`config.mk`:
```
export PLATFORM = asap7
export DESIGN_NAME = vga_sync_decoder
export DESIGN_NICKNAME = d
export VERILOG_FILES = /design/src/rtl/vga_sync_decoder.sv
export SDC_FILE = /design/constraint.sdc
export NUM_CORES = 1
export LEC_CHECK = 0
export BUFFER_PORTS_ARGS = -buffer_cell BUFx2_ASAP7_75t_R
export CORE_MARGIN = 2.5
export CORE_UTILIZATION = 54
export CORNER = TC
export DETAILED_ROUTE_END_ITERATION = 10
export PLACE_DENSITY_LB_ADDON = 0.3
export SLEW_MARGIN = 20
export SYNTH_ARGS = -nofsm -noshare
export SYNTH_HDL_FRONTEND = slang
export SYNTH_SLANG_ARGS = --single-unit
```
`constraint.sdc`:
```
# times in ps, capacitances in fF
create_clock -name clock_162 -period 366 [get_ports clock_162]
set_input_delay 73.2 -clock clock_162 [delete_from_list [all_inputs] [get_ports clock_162]]
set_output_delay 73.2 -clock clock_162 [all_outputs]
set_load 1 [all_outputs]
```
`src/rtl/vga_sync_decoder.sv`:
```
// Receive-side sync decoder for the 1600x1200@60 VGA driver: acquires HSYNC/VSYNC
// timing, recovers pixel coordinates and reports timing violations once locked.
module vga_sync_decoder #(
   parameter int unsigned H_TOTAL      = 2160,
   parameter int unsigned H_SYNC_START = 64,
   parameter int unsigned H_SYNC_LEN   = 192,
   parameter int unsigned H_VIS_START  = 560,
   parameter int unsigned H_VIS        = 1600,
   parameter int unsigned V_TOTAL      = 1250,
   parameter int unsigned V_SYNC_START = 1,
   parameter int unsigned V_SYNC_LEN   = 3,
   parameter int unsigned V_VIS_START  = 50,
   parameter int unsigned V_VIS        = 1200,
   parameter int unsigned LOCK_LINES   = 4
) (
   input  logic        clock_162,
   input  logic        rst,
   input  logic        HSYNC,
   input  logic        VSYNC,
   input  logic [3:0]  RED,
   input  logic [3:0]  GREEN,
   input  logic [3:0]  BLUE,
   output logic        pix_valid,
   output logic [10:0] pix_x,
   output logic [10:0] pix_y,
   output logic [11:0] pix_rgb,
   output logic        frame_done,
   output logic        locked,
   output logic        h_err,
   output logic        v_err,
   output logic [15:0] frame_count
);

   localparam logic [11:0] C_H_TOT    = 12'(H_TOTAL);
   localparam logic [11:0] C_H_LAST   = 12'(H_TOTAL - 1);
   localparam logic [11:0] C_HS_START = 12'(H_SYNC_START);
   localparam logic [11:0] C_HS_END   = 12'(H_SYNC_START + H_SYNC_LEN);
   localparam logic [11:0] C_HS_LEN   = 12'(H_SYNC_LEN);
   localparam logic [11:0] C_HV_FIRST = 12'(H_VIS_START);
   localparam logic [11:0] C_HV_LAST  = 12'(H_VIS_START + H_VIS - 1);
   localparam logic [10:0] C_V_LAST   = 11'(V_TOTAL - 1);
   localparam logic [10:0] C_VS_START = 11'(V_SYNC_START);
   localparam logic [10:0] C_VS_END   = 11'(V_SYNC_START + V_SYNC_LEN);
   localparam logic [10:0] C_VV_FIRST = 11'(V_VIS_START);
   localparam logic [10:0] C_VV_LAST  = 11'(V_VIS_START + V_VIS - 1);
   localparam logic [7:0]  C_LOCK     = 8'(LOCK_LINES);

   typedef enum logic [1:0] {S_SEARCH, S_H_TRACK, S_V_WAIT, S_LOCKED} state_t;

   state_t      r_state, w_state_nxt;
   logic        r_hs_prev, r_vs_prev;
   logic        w_h_fall, w_h_rise, w_v_fall, w_v_rise;
   logic [11:0] r_h_cnt, w_h_pos;
   logic [10:0] r_v_cnt;
   logic [11:0] r_period, w_period;
   logic [11:0] r_low, r_width;
   logic [7:0]  r_match;
   logic        w_line_ok, w_h_fail, w_v_fail;
   logic        w_vis, w_frame_last, w_h_err, w_v_err;
   logic [10:0] w_x, w_y;

   logic        r_pix_valid, r_frame_done, r_locked, r_h_err, r_v_err;
   logic [10:0] r_pix_x, r_pix_y;
   logic [11:0] r_pix_rgb;
   logic [15:0] r_frame_count;

   assign w_h_fall = ~HSYNC & r_hs_prev;
   assign w_h_rise = HSYNC & ~r_hs_prev;
   assign w_v_fall = ~VSYNC & r_vs_prev;
   assign w_v_rise = VSYNC & ~r_vs_prev;

   // Once tracking, every HSYNC fall re-anchors the column; checks use the prediction r_h_cnt.
   assign w_h_pos   = (r_state != S_SEARCH && w_h_fall) ? C_HS_START : r_h_cnt;
   assign w_period  = r_period + 12'd1;
   assign w_line_ok = (w_period == C_H_TOT) && (r_width == C_HS_LEN);

   assign w_h_fail = (w_h_fall != (r_h_cnt == C_HS_START)) ||
                     (w_h_rise && (r_h_cnt != C_HS_END));
   assign w_v_fail = (w_v_fall != ((r_v_cnt == C_VS_START) && (r_h_cnt == '0))) ||
                     (w_v_rise && !((r_v_cnt == C_VS_END) && (r_h_cnt == '0)));

   always_ff @(posedge clock_162) begin
      if (rst) r_state <= S_SEARCH;
      else     r_state <= w_state_nxt;
   end

   always_comb begin
      w_state_nxt = r_state;
      case (r_state)
         S_SEARCH:  if (w_h_fall) w_state_nxt = S_H_TRACK;
         S_H_TRACK: begin
            if (w_h_fall) begin
               if (w_line_ok && (r_match + 8'd1 == C_LOCK)) w_state_nxt = S_V_WAIT;
            end else if (w_period > C_H_TOT) begin
               w_state_nxt = S_SEARCH;
            end
         end
         S_V_WAIT: begin
            if (w_h_fail || (w_v_fall && w_h_pos != '0)) w_state_nxt = S_SEARCH;
            else if (w_v_fall)                           w_state_nxt = S_LOCKED;
         end
         S_LOCKED:  if (w_h_fail || w_v_fail) w_state_nxt = S_SEARCH;
         default:   w_state_nxt = S_SEARCH;
      endcase
   end

   // Pixels are qualified only when the lock survives this cycle, so an error cycle emits none.
   always_comb begin
      w_h_err      = (r_state == S_LOCKED) && w_h_fail;
      w_v_err      = (r_state == S_LOCKED) && w_v_fail;
      w_vis        = (r_state == S_LOCKED) && (w_state_nxt == S_LOCKED) &&
                     (w_h_pos >= C_HV_FIRST) && (w_h_pos <= C_HV_LAST) &&
                     (r_v_cnt >= C_VV_FIRST) && (r_v_cnt <= C_VV_LAST);
      w_frame_last = w_vis && (w_h_pos == C_HV_LAST) && (r_v_cnt == C_VV_LAST);
      w_x          = 11'(w_h_pos - C_HV_FIRST);
      w_y          = r_v_cnt - C_VV_FIRST;
   end

   always_ff @(posedge clock_162) begin
      if (rst) begin
         r_hs_prev     <= 1'b0;
         r_vs_prev     <= 1'b0;
         r_h_cnt       <= '0;
         r_v_cnt       <= '0;
         r_period      <= '0;
         r_low         <= '0;
         r_width       <= '0;
         r_match       <= '0;
         r_pix_valid   <= 1'b0;
         r_pix_x       <= '0;
         r_pix_y       <= '0;
         r_pix_rgb     <= '0;
         r_frame_done  <= 1'b0;
         r_locked      <= 1'b0;
         r_h_err       <= 1'b0;
         r_v_err       <= 1'b0;
         r_frame_count <= '0;
      end else begin
         r_hs_prev <= HSYNC;
         r_vs_prev <= VSYNC;
         r_h_cnt   <= (w_h_pos == C_H_LAST) ? '0 : w_h_pos + 12'd1;

         if (r_state == S_V_WAIT && w_state_nxt == S_LOCKED)
            r_v_cnt <= C_VS_START;
         else if (w_h_pos == C_H_LAST)
            r_v_cnt <= (r_v_cnt == C_V_LAST) ? '0 : r_v_cnt + 11'd1;

         if (w_h_fall)        r_period <= '0;
         else if (~&r_period) r_period <= w_period;

         if (w_h_fall)                  r_low <= 12'd1;
         else if (!HSYNC && ~&r_low)    r_low <= r_low + 12'd1;
         if (w_h_rise)                  r_width <= r_low;

         if (r_state == S_SEARCH)
            r_match <= '0;
         else if (r_state == S_H_TRACK && w_h_fall)
            r_match <= w_line_ok ? r_match + 8'd1 : '0;

         r_pix_valid  <= w_vis;
         r_pix_x      <= w_vis ? w_x : '0;
         r_pix_y      <= w_vis ? w_y : '0;
         r_pix_rgb    <= w_vis ? {RED, GREEN, BLUE} : '0;
         r_frame_done <= w_frame_last;
         r_locked     <= (w_state_nxt == S_LOCKED);
         r_h_err      <= w_h_err;
         r_v_err      <= w_v_err;

         if (w_state_nxt == S_SEARCH) r_frame_count <= '0;
         else if (w_frame_last)       r_frame_count <= r_frame_count + 16'd1;
      end
   end

   assign pix_valid   = r_pix_valid;
   assign pix_x       = r_pix_x;
   assign pix_y       = r_pix_y;
   assign pix_rgb     = r_pix_rgb;
   assign frame_done  = r_frame_done;
   assign locked      = r_locked;
   assign h_err       = r_h_err;
   assign v_err       = r_v_err;
   assign frame_count = r_frame_count;

endmodule

```
Word level (Yosys, flattened, before mapping)
Cells that the tools add are included.
W data, S select, Z words.

operators by class
  add/subtract/negate cells = 8
  $lt $le $gt $ge = 5
  eq/ne operators = 15
  multiplexer cells = 15
  bitwise operators = 9
  reductions and logical operators = 42

operators with widths
  kind                      number
  $add A12 B1 Y12 const B   3
  $eq A12 B12 Y1 const B    2
  $reduce_and A12 Y1        2
  $logic_and A1 B1 Y1       20
  $add A16 B1 Y16 const B   1
  $mux W2                   7
  $eq A12 B7 Y1 const B     1
  $eq A12 B8 Y1 const B     1
  $ge A12 B10 Y1 const B    1
  $gt A12 B12 Y1 const B    1
  $le A12 B12 Y1 const B    1
  $logic_not A12 Y1         1
  $mux W12                  1
  $ne A12 B9 Y1 const B     1
  $reduce_bool A12 Y1       1
  $reduce_or A2 Y1          6
  $add A11 B1 Y11 const B   1
  $eq A11 B1 Y1 const B     1
  $eq A11 B11 Y1 const B    1
  $eq A11 B3 Y1 const B     1
  $ge A11 B6 Y1 const B     1
  $le A11 B11 Y1 const B    1
  $mux W11                  1
  $sub A11 B10 Y11 const B  1
  15 further kinds          36

word-level totals
  register bits after elaboration = 126
  output and inout port bits = 55

Longest topological paths before layout
Gate-level depths: netlist of the first run.

  word-level depth = 17
  mapped depth = 11
  mapped depth without buffers = 8

Least setup slack after synthesis of the first run
No wires, ideal clock.

  path kind = in2reg
  start = in HSYNC
  end = reg r_v_cnt[7]
  setup time = 16.8 ps
  data arrival time = 376.3 ps
  required time = 349.2 ps
  setup slack = -27.1 ps
  stages = 8
  cells stage by stage = BUFx4f -> AOI211x1 -> OR5x1 -> OR5x1 -> OR2x2 -> OR3x1 -> XOR2x2 -> AND2x2

on the way
  longest elaborated chain between the ends = 12
  elaborated cells between the ends (all ways) = 21
  classes of those cells = eq/ne: 3; mux: 6; bitwise: 3; reduce/logical: 9

ends and longest elaborated chain
  item                               RTL line  source
  start, declared                    18        input logic HSYNC,
  $not A1 Y1                         67        assign w_h_fall = ~HSYNC & r_hs_prev;
  $and A1 B1 Y1                      67
  $logic_and A1 B1 Y1                73        assign w_h_pos = (r_state != S_SEARCH && w_h_fall) ? C_HS_START : r_h_cnt;
  $mux W12                           73
  $reduce_bool A12 Y1                99        if (w_h_fail || (w_v_fall && w_h_pos != '0)) w_state_nxt = S_SEARCH;
  $logic_and A1 B1 Y1                99
  $logic_or A1 B1 Y1                 99
  $mux W2                            99
  $pmux W2 S4                        89        case (r_state)
  $eq A2 B2 Y1                       143       if (r_state == S_V_WAIT && w_state_nxt == S_LOCKED)
  $logic_and A1 B1 Y1                143
  $reduce_or A2 Y1 (no source line)  n/a
  end signal, assigned               146       r_v_cnt <= (r_v_cnt == C_V_LAST) ? '0 : r_v_cnt + 11'd1;
  end, declared                      54        logic [10:0] r_v_cnt;

Several ways; a longest one is shown, not always the timed one.
A chain may end at the register's enable or synchronous reset.

Final worst setup path of the first run
  start = reg r_h_cnt[4]
  end = reg r_frame_count[12] (netlist: frame_count[12])

on the way
  longest elaborated chain between the ends = 16
  elaborated cells between the ends (all ways) = 33
  classes of those cells = order compare: 2; eq/ne: 6; mux: 4; reduce/logical: 21

ends and longest elaborated chain
  item                              RTL line  source
  start, declared                   53        logic [11:0] r_h_cnt, w_h_pos;
  start signal, assigned            141       r_h_cnt <= (w_h_pos == C_H_LAST) ? '0 : w_h_pos + 12'd1;
  $logic_not A12 Y1                 79, 80
  $logic_and A1 B1 Y1               80        (w_v_rise && !((r_v_cnt == C_VS_END) && (r_h_cnt == '0)));
  $logic_not A1 Y1                  80
  $logic_and A1 B1 Y1               80
  $logic_or A1 B1 Y1                79        assign w_v_fail = (w_v_fall != ((r_v_cnt == C_VS_START) && (r_h_cnt == '0))) ||
  $logic_or A1 B1 Y1                102       S_LOCKED: if (w_h_fail || w_v_fail) w_state_nxt = S_SEARCH;
  $mux W2                           102
  $pmux W2 S4                       89
  $eq A2 B2 Y1                      111       w_vis = (r_state == S_LOCKED) && (w_state_nxt == S_LOCKED) &&
  $logic_and A1 B1 Y1 (2 in a row)  111
  $logic_and A1 B1 Y1 (2 in a row)  112       (w_h_pos >= C_HV_FIRST) && (w_h_pos <= C_HV_LAST) &&
  $logic_and A1 B1 Y1               113       (r_v_cnt >= C_VV_FIRST) && (r_v_cnt <= C_VV_LAST);
  $logic_and A1 B1 Y1 (2 in a row)  114       w_frame_last = w_vis && (w_h_pos == C_HV_LAST) && (r_v_cnt == C_VV_LAST);
  end signal, assigned              170       else if (w_frame_last) r_frame_count <= r_frame_count + 16'd1;
  end, declared                     65        logic [15:0] r_frame_count;

Several ways; a longest one is shown, not always the timed one.

==> results.yml, run 1 <==
cells_and_area:
  nNetsFinal: 827
  stdcell_count: 915
  fin_area_um2: 107
  antenna_cells: 0
  synthToLayoutAreaGrowth_pct: 20.3
  drive_above_1_share_pct: 46.1
synth:
  async_flop_share_pct: 0
  synth_top_area_share_pct: 41.4
  synth_common_cells: "DFFHQNx1, INVx1, AND2x2"
  synthesis.nets: 695
  synth_seq_cells: 126
  syn_area_um2: 88.6
  synth_warnings: 1
  synth_top_cell_by_area: "DFFHQNx1"
  yosysSeqAreaShare_pct: 41.4
  synth.area.top_cells: "DFFHQNx1, XNOR2x2, INVx1"
  synth.avg_cell_area_um2: 0.131
  yosysMostFrequentCell: "DFFHQNx1"
  synth_cell_types: 38
  synth_top_flop_cell: "DFFHQNx1"
  netlist_instances: 679
global_routing:
  gr-total-overflow: 0
  grt_max_degree: 25
  grt_pass1_wl_um: 2680
  grt_pass1_vias: 5768
  grt_usage_pct: 6.34
timing:
  final.min_clock_period_ps: 359
  maxSlewViolCount: 0
  timing.final.crit_share_pct: 98.0
  fin_tns_setup_ps: 0
  holdWs_ps: 10.6
  rsz0062_at_grt: "false"
  max_slew_margin_pct: 60.9
  fmax_mhz: 2790
  clock-skew-final_ps: 5.22
  layout_setup_ws_ps: 7.25
  worst_pin_slew_ps: 125
  hold_viol: 0
  setup_viol: 0
clock_tree:
  cts_sinks: 126
  cts_inserted_buffers: 17
  cts_tree: "done"
  htreeDepth: 4
  clk_pin_slew_worst_paths_ps: 14
  hold_buffers: 0
  cts.path.max_buffers: 2
  clkLatencyLatePin_ps: 84
  clockRootBuffer: "BUFx4"
setup_path:
  cp-start-kind: "flop"
  cp_cell_sequence: "AND4x2, AND5x1, AO21x1, AND5x2, BUFx6f, OAI21x1, OR4x1, OA211x2"
  reg2reg_to: "frame_count[12]$_SDFFE_PP0P_"
  cp_top_family: "simple AND/OR/NAND/NOR gates"
  r2r_start: "r_h_cnt[4]$_SDFF_PP0_"
  timing.reg2reg.setup_slack_ps: 7
  cp_data_arrival_time_ps: 434
  setup.worst_path.class: "reg -> reg"
  cpPeakStageDelay_ps: 64
  critPathBufInv: 1
  critPathMaxFanout: 11
  slowest_stage: "DFFHQNx1"
  ff2ff_path_depth: 8
  end_kind: "flop"
  worstPathRequired_ps: 442
placed_design:
  dpl_cell_area_um2: 99.9
  place_hpwl_um: 1280
  post-place-ws_ps: -5.55
  dp.cells: 879
  gp_congestion: 0.557
  port_buffers: 70
run:
  cap_violations: 0
die:
  num_rows: 46
  die_area_um2: 317
  die_height_um: 17.8
  core_area_um2: 158
  io_pins: 71
  die_x_um: 17.8
  start_util_pct: 56.0
power:
  power.switching_mw: 0.193
  internal_power_mw: 0.765
  clockPowerShare_pct: 51.6
  sequentialPowerShare_pct: 44.0
  ir_drop_mv: 3.86
  swShare_pct: 20.1
  combPwrFrac_pct: 4.4
  p_leak_nw: 116
  power_density_nw_per_um2: 8980
min_path:
  min_to: "pix_rgb[0]$_SDFF_PP0_"
  worst_hold_path_type: "in -> reg"
  hold-path-cell-count: 2
  worstHoldStart: "BLUE[0]"
route:
  vias_per_cell: 6.66
  drt_first_pass_iters: 4
  post-route-drc-count: 0
  vias: 6095
  wl_um: 1700
  drt_iter0_markers: 156
  wl_per_cell_um: 1.85
  ant_nets: 0
run_status:
  status: "finished, final reports clean"
## sequential cells by signal, summed over array words and instances, names as in the netlist, 2 cells and up
register / cells
pix_x: 11
r_period: 12
r_low: 12
r_h_cnt: 12
pix_rgb: 12
r_width: 12
r_v_cnt: 11
pix_y: 11
r_match: 8
frame_count: 16
r_state: 2
## worst max-delay path by stage
stage          cells past startpoint  slack, ps                startpoint                            to
2_1_floorplan                      7        -15     r_state[1]$_SDFF_PP0_       r_v_cnt[7]$_SDFFE_PP0P_
3_3_place_gp                       9          1                     HSYNC   frame_count[5]$_SDFFE_PP0P_
3_5_place_dp                       9         -6                     HSYNC   frame_count[4]$_SDFFE_PP0P_
4_1_cts                            7          3  r_period[7]$_SDFFE_PP0N_   frame_count[9]$_SDFFE_PP0P_
5_1_grt                            8        0.7     r_h_cnt[2]$_SDFF_PP0_  frame_count[12]$_SDFFE_PP0P_
6_report                           8          7     r_h_cnt[4]$_SDFF_PP0_  frame_count[12]$_SDFFE_PP0P_
## cell families after synthesis
family | count (synthesis) | synth area share [%]
simple gates | 259 | 27.7
buf+inv | 136 | 8.60
flops | 126 | 41.4
compound gates | 115 | 14.5
xor+xnor | 43 | 7.78
## layer usage
| metal | vias up | global-route usage, % | wire length (µm) |
|---|---|---|---|
| M7 | - | 0 | 0 |
| M4 | 41 | 2.54 | 136 |
| M2 | 3245 | 14.1 | 698 |
| M1 | 2515 | - | - |
| M5 | 0 | 1.86 | 40 |
| M3 | 294 | 12.3 | 819 |
| M6 | 0 | 0 | 0 |
## per-stage QoR
step	util (%)	power, mW
2_1_floorplan	-	0.466
3_3_place_gp	63.1	0.474
3_5_place_dp	63.1	0.474
4_1_cts	66.9	0.960
5_1_grt	67.4	0.977
6_report	67.4	0.958
## placed cells by master, fill, tap and decap left out, types with 6 or more instances in the layout
cell,instances
OR2x2,19
AND4x1,9
BUFx3,66
BUFx10,19
BUFx6f,6
DFFHQNx1,126
AND3x1,32
OR4x1,18
OR3x1,31
OAI21x1,11
AND2x2,51
AND5x1,7
BUFx2,72
XOR2x2,11
NOR2x1,31
AO21x1,14
NAND2x1,36
OR5x1,6
OA21x2,41
INVx1,104
XNOR2x2,32
AOI21x1,8
OA211x2,34
## area by class of cell
type / count / area, µm²
clock buffers: 27 / 5.67
clock inverters: 4 / 0.350
fillers: 785 / 51.7
inverters: 105 / 4.62
multi-input cells: 419 / 44.8
flip-flops and latches: 126 / 36.7
well taps: 92 / 2.68
repair buffers: 142 / 11.8
## power by group through the flow
stage          Clock [mW]  Sequential (mW)  Combinational, mW
2_1_floorplan           0            0.433             0.0323
3_5_place_dp            0            0.433             0.0411
4_1_cts             0.497            0.421             0.0414
3_3_place_gp            0            0.433             0.0408
6_report            0.495            0.421             0.0423
5_1_grt             0.512            0.421             0.0443
## timing repair
action	4_1_cts	5_1_grt
endpoints found under the hold margin	0	0
gates resized for setup	0	5
setup buffers	0	3
endpoints found under the setup margin	0	6
(Power assumes the default switching activity.)
==> inputs of run 2 (changes only) <==
--- a/config.mk
+++ b/config.mk
@@ -7,7 +7,7 @@
 export LEC_CHECK = 0
 export BUFFER_PORTS_ARGS = -buffer_cell BUFx2_ASAP7_75t_R
 export CORE_MARGIN = 2.5
-export CORE_UTILIZATION = 54
+export CORE_UTILIZATION = 45
 export CORNER = TC
 export DETAILED_ROUTE_END_ITERATION = 10
 export PLACE_DENSITY_LB_ADDON = 0.3
==> run 2 against run 1 <==
Effect of this change:
- first-iteration DRC count decreased by 35%
- clock skew increased by 2.8 ps
- global-route usage decreased by 0.65 points
- via count decreased by 0.85%
- sequential cell count unchanged
- combinational power about the same
- critical path type unchanged
- die area increased by 14%
==> results.yml, run 2 (synthesis gave the netlist of run 1 again) <==
run_status:
  status: "finished, final reports clean"
min_path:
  min_to: "pix_rgb[4]$_SDFF_PP0_"
  worstHoldStart: "GREEN[0]"
  hold-path-cell-count: 2
  worst_hold_path_type: "in -> reg"
clock_tree:
  clkLatencyLatePin_ps: 86
  cts.path.max_buffers: 2
  cts_sinks: 126
  clk_pin_slew_worst_paths_ps: 16
  cts_inserted_buffers: 17
  cts_tree: "done"
  htreeDepth: 4
  clockRootBuffer: "BUFx4"
setup_path:
  worstPathRequired_ps: 444
  setup.worst_path.class: "reg -> reg"
  cp_data_arrival_time_ps: 439
  startpoint: "r_v_cnt[6]$_SDFFE_PP0P_"
  reg2reg_to: "frame_count[12]$_SDFFE_PP0P_"
  ff2ff_path_depth: 8
  critPathMaxFanout: 11
  timing.reg2reg.setup_slack_ps: 5
  end_kind: "flop"
  cp-start-kind: "flop"
  r2r_start: "r_v_cnt[6]$_SDFFE_PP0P_"
route:
  wl_m4_um: 112
  wl_um: 1720
  post-route-drc-count: 0
  wl_per_cell_um: 1.86
  ant_nets: 0
  drt_iter0_markers: 101
  vias: 6043
  m3_length_um: 879
  drt_first_pass_iters: 4
  vias_per_cell: 6.53
  drt-m2-wl_um: 669
die:
  die_height_um: 19.0
  start_util_pct: 46.0
  io_pins: 71
  num_rows: 51
  die_area_um2: 362
  core_area_um2: 193
  die_x_um: 19.0
timing:
  clock-skew-final_ps: 8.06
  final.min_clock_period_ps: 361
  timing.final.crit_share_pct: 98.7
  worst_pin_slew_ps: 127
  max_slew_margin_pct: 60.5
  maxSlewViolCount: 0
  hold_viol: 0
  layout_setup_ws_ps: 4.81
  setup_viol: 0
  fmax_mhz: 2770
  holdWs_ps: 6.57
placed_design:
  dp.cells: 889
  gp_congestion: 0.541
  post-place-ws_ps: -14.5
  place_hpwl_um: 1310
  port_buffers: 70
power:
  ir_drop_mv: 3.22
  p_leak_nw: 114
  power_mw: 0.887
  power_density_nw_per_um2: 8350
cells_and_area:
  synthToLayoutAreaGrowth_pct: 19.8
  final_cell_mix: "DFFHQNx1, INVx1, BUFx2, BUFx3, AND2x2"
  stdcell_count: 926
  antenna_cells: 0
  drive_above_1_share_pct: 45.9
  largest_register_ffs: 16
  layout_commonest_cell: "DFFHQNx1"
  final_util_pct: 55.2
  nNetsFinal: 827
global_routing:
  grt_max_degree: 25
  grt_pass1_wl_um: 2720
  grt_pass1_vias: 5833
  grt_usage_pct: 5.69
  gr-total-overflow: 0
run:
  cap_violations: 0
[run 2: cell count changes in the layout (fill, tap and decap cells not counted), sizes merged]
cell / change
AO22: -1
BUF: -7
CKINVDC: +2
INV: +7
[run 2: report_power, final]
group	total [mW]	switching (mW)	internal [mW]
Clock	0.425	0.191	0.234
Combinational	0.0423	0.0207	0.0215
Sequential	0.420	0.00455	0.416
Total	0.887	0.216	0.671
[run 2: per-stage QoR]
| step | setup TNS, ps | instance area, µm² |
|---|---|---|
| 6_report | 0 | 106 |
| 2_1_floorplan | -81.2 | 88.9 |
| 4_1_cts | 0 | 106 |
| 3_5_place_dp | -274 | 100 |
| 3_3_place_gp | -127 | 100 |
| 5_1_grt | -0.0785 | 106 |
[run 2: worst max path at each step]
stage,endpoint,slack [ps],depth (start not counted)
2_1_floorplan,r_v_cnt[7]$_SDFFE_PP0P_,-15,7
3_3_place_gp,frame_count[13]$_SDFFE_PP0P_,-8,9
3_5_place_dp,frame_count[2]$_SDFFE_PP0P_,-14,9
4_1_cts,frame_count[12]$_SDFFE_PP0P_,7,8
5_1_grt,frame_count[12]$_SDFFE_PP0P_,-0.08,8
6_report,frame_count[12]$_SDFFE_PP0P_,5,8
[run 2: worst max-delay path, stage by stage, from the launching register on]
cell and delay, ps:
DFFHQNx1 59, AND5x1 49, AND4x2 46, AO21x1 27
AND5x2 45, BUFx6f 24, OAI21x1 23, OR4x1 41
OA211x2 37
[run 2: what timing repair did]
item	in CTS	in global routing
hold endpoints to repair	0	3
endpoints found under the setup margin	0	6
resized for setup	0	1
hold buffers	0	3
setup buffers	0	1
[run 2: per-layer routing]
| metal | vias to the layer above | part of all wire, % | global-route usage, % |
|---|---|---|---|
| M6 | 0 | 0 | 0 |
| M1 | 2513 | - | - |
| M5 | 0 | 3.3 | 1.80 |
| M4 | 66 | 6.5 | 2.10 |
| M7 | - | 0 | 0 |
| M2 | 3210 | 39 | 11.8 |
| M3 | 254 | 51 | 11.8 |
[run 2: final cells by class]
class                           instances  area [µm²]
Sequential cell                       126        36.7
Timing Repair Buffer                  143        11.8
Fill cell                             946        86.4
Clock inverter                         13        1.68
Inverter                              105        4.62
Tap cell                              102        2.97
Clock buffer                           19        3.78
Multi-Input combinational cell        418        44.6
==> inputs of run 3 (changes only) <==
--- a/config.mk
+++ b/config.mk
@@ -9,7 +9,9 @@
 export CORE_MARGIN = 2.5
 export CORE_UTILIZATION = 45
 export CORNER = TC
+export CTS_BUF_LIST = BUFx4_ASAP7_75t_R
 export DETAILED_ROUTE_END_ITERATION = 10
+export HOLD_SLACK_MARGIN = 3.0
 export PLACE_DENSITY_LB_ADDON = 0.3
 export SLEW_MARGIN = 20
 export SYNTH_ARGS = -nofsm -noshare
==> run 3 against run 2 <==
Effect of this change:
- clock skew shrank 1.1 ps
- via count is 0.13% higher
- combinational power down 0.9%
- register-to-register slack hardly changed
- die area stayed put
- sequential cell count unchanged
- final area down 1.8%
- sequential power shrank 1%
- largest cell class unchanged
==> results.yml, run 3 (synthesis gave the netlist of run 1 again) <==
clock_tree:
  clkLatencyLatePin_ps: 77
  htreeDepth: 4
  cts_sinks: 126
  clk_pin_slew_worst_paths_ps: 27
  cts_tree: "done"
  cts.path.max_buffers: 2
  clockRootBuffer: "BUFx4"
  cts_inserted_buffers: 17
  hold_buffers: 0
cells_and_area:
  nNetsFinal: 826
  antenna_cells: 0
  layout_commonest_cell: "DFFHQNx1"
  largest_register_ffs: 16
  drive_above_1_share_pct: 46.1
  fin_area_um2: 104
  final_cell_mix: "DFFHQNx1, INVx1, BUFx2, BUFx3, AND2x2"
  final_util_pct: 54.1
  n_fill_cell: 957
  synthToLayoutAreaGrowth_pct: 17.6
timing:
  clock-skew-final_ps: 6.98
  final.min_clock_period_ps: 362
  layout_setup_ws_ps: 4.30
  max_slew_margin_pct: 60.4
  worst_pin_slew_ps: 127
  maxSlewViolCount: 0
  timing.final.crit_share_pct: 98.8
  setup_viol: 0
  hold_viol: 0
  fmax_mhz: 2760
route:
  vias_per_cell: 6.54
  wl_per_cell_um: 1.85
  drt_iter0_markers: 94
  drt_first_pass_iters: 3
  post-route-drc-count: 0
  vias: 6051
  wl_um: 1710
  ant_nets: 0
setup_path:
  r2r_start: "r_v_cnt[6]$_SDFFE_PP0P_"
  slowest_stage: "DFFHQNx1"
  worstPathRequired_ps: 436
  timing.reg2reg.setup_slack_ps: 4
  path_depth: 8
  cpPeakStageDelay_ps: 62
  ff2ff_path_depth: 8
  reg2reg_to: "frame_count[12]$_SDFFE_PP0P_"
  setup.worst_path.class: "reg -> reg"
  end_kind: "flop"
  endpoint: "frame_count[12]$_SDFFE_PP0P_"
  cp_top_family: "simple AND/OR/NAND/NOR gates"
  cp_cell_sequence: "AND5x1, AND4x2, AO21x1, AND5x2, BUFx6f, OAI21x1, OR4x1, OA211x2"
  startpoint: "r_v_cnt[6]$_SDFFE_PP0P_"
  cp_data_arrival_time_ps: 431
  cp-start-kind: "flop"
  critPathBufInv: 1
  critPathMaxFanout: 11
placed_design:
  place_hpwl_um: 1310
  post-place-ws_ps: -14.5
  port_buffers: 70
  dpl_cell_area_um2: 100
  gp_congestion: 0.541
global_routing:
  grt_max_degree: 25
  grt_pass1_wl_um: 2690
  gr-total-overflow: 0
  grt_pass1_vias: 5823
  grt_usage_pct: 5.61
power:
  ir_drop_mv: 2.27
  power_mw: 0.738
  power_density_nw_per_um2: 7080
  p_leak_nw: 110
die:
  die_height_um: 19.0
  die_x_um: 19.0
  num_rows: 51
  core_area_um2: 193
  io_pins: 71
  die_area_um2: 362
  start_util_pct: 46.0
run_status:
  status: "finished, final reports clean"
run:
  cap_violations: 0
min_path:
  worst_hold_path_type: "in -> reg"
[run 3: cell types whose count changed in the layout (fill, tap and decap cells not counted), sizes merged]
| cell | delta |
|---|---|
| INV | +2 |
| BUF | -3 |
[run 3: where the power goes]
part | internal, mW | switching [mW]
Sequential | 0.411 | 0.00453
Combinational | 0.0212 | 0.0206
Clock | 0.105 | 0.176
[run 3: worst reg2reg max path, delay by kind of cell, from the launching register on]
kind / cells / stage delay, ps
AOI/OAI and AO/OA: 3 / 86
DFF: 1 / 62
and+or+nand+nor: 4 / 184
buffers and inverters: 1 / 24
[run 3: cell type report]
cell class	count	area [µm²]	area share [%]
multi-input cells	418	44.7	42.8
clock buffers	17	1.74	1.66
well taps	102	2.97	2.85
clock inverters	15	1.79	1.72
repair buffers	142	11.8	11.3
flip-flops and latches	126	36.7	35.2
inverters	105	4.62	4.43
[run 3: how the worst min path moves through the flow]
stage                                 from                endpoint  slack, ps  cells past startpoint
floorplan           r_low[11]$_SDFFE_PP0P_  r_low[11]$_SDFFE_PP0P_         54                      1
detailed placement  r_low[11]$_SDFFE_PP0P_  r_low[11]$_SDFFE_PP0P_         59                      1
CTS                                BLUE[1]   pix_rgb[1]$_SDFF_PP0_         11                      2
global route                       BLUE[1]   pix_rgb[1]$_SDFF_PP0_          7                      2
global placement    r_low[11]$_SDFFE_PP0P_  r_low[11]$_SDFFE_PP0P_         58                      1
finish                             BLUE[0]   pix_rgb[0]$_SDFF_PP0_         13                      2
[run 3: what timing repair did]
item                                    CTS  global route
endpoints found under the setup margin    0            10
setup buffers                             0             3
gates resized for setup                   0             3
[run 3: through the flow]
step,std cells,hold WS [ps],setup TNS (ps)
finish,925,13.0,0
global route,925,7.30,-0.255
CTS,921,11.2,0
detailed placement,889,58.5,-274
global placement,889,57.7,-127
floorplan,679,54.4,-81.2
[run 3: per-layer routing]
layer / vias to the layer above / routed length (µm) / global-route usage, %
M7: - / 0 / 0
M6: 0 / 0 / 0
M5: 0 / 60 / 1.83
M4: 60 / 112 / 1.81
M3: 263 / 862 / 11.7
M2: 3217 / 671 / 11.8
M1: 2511 / - / -
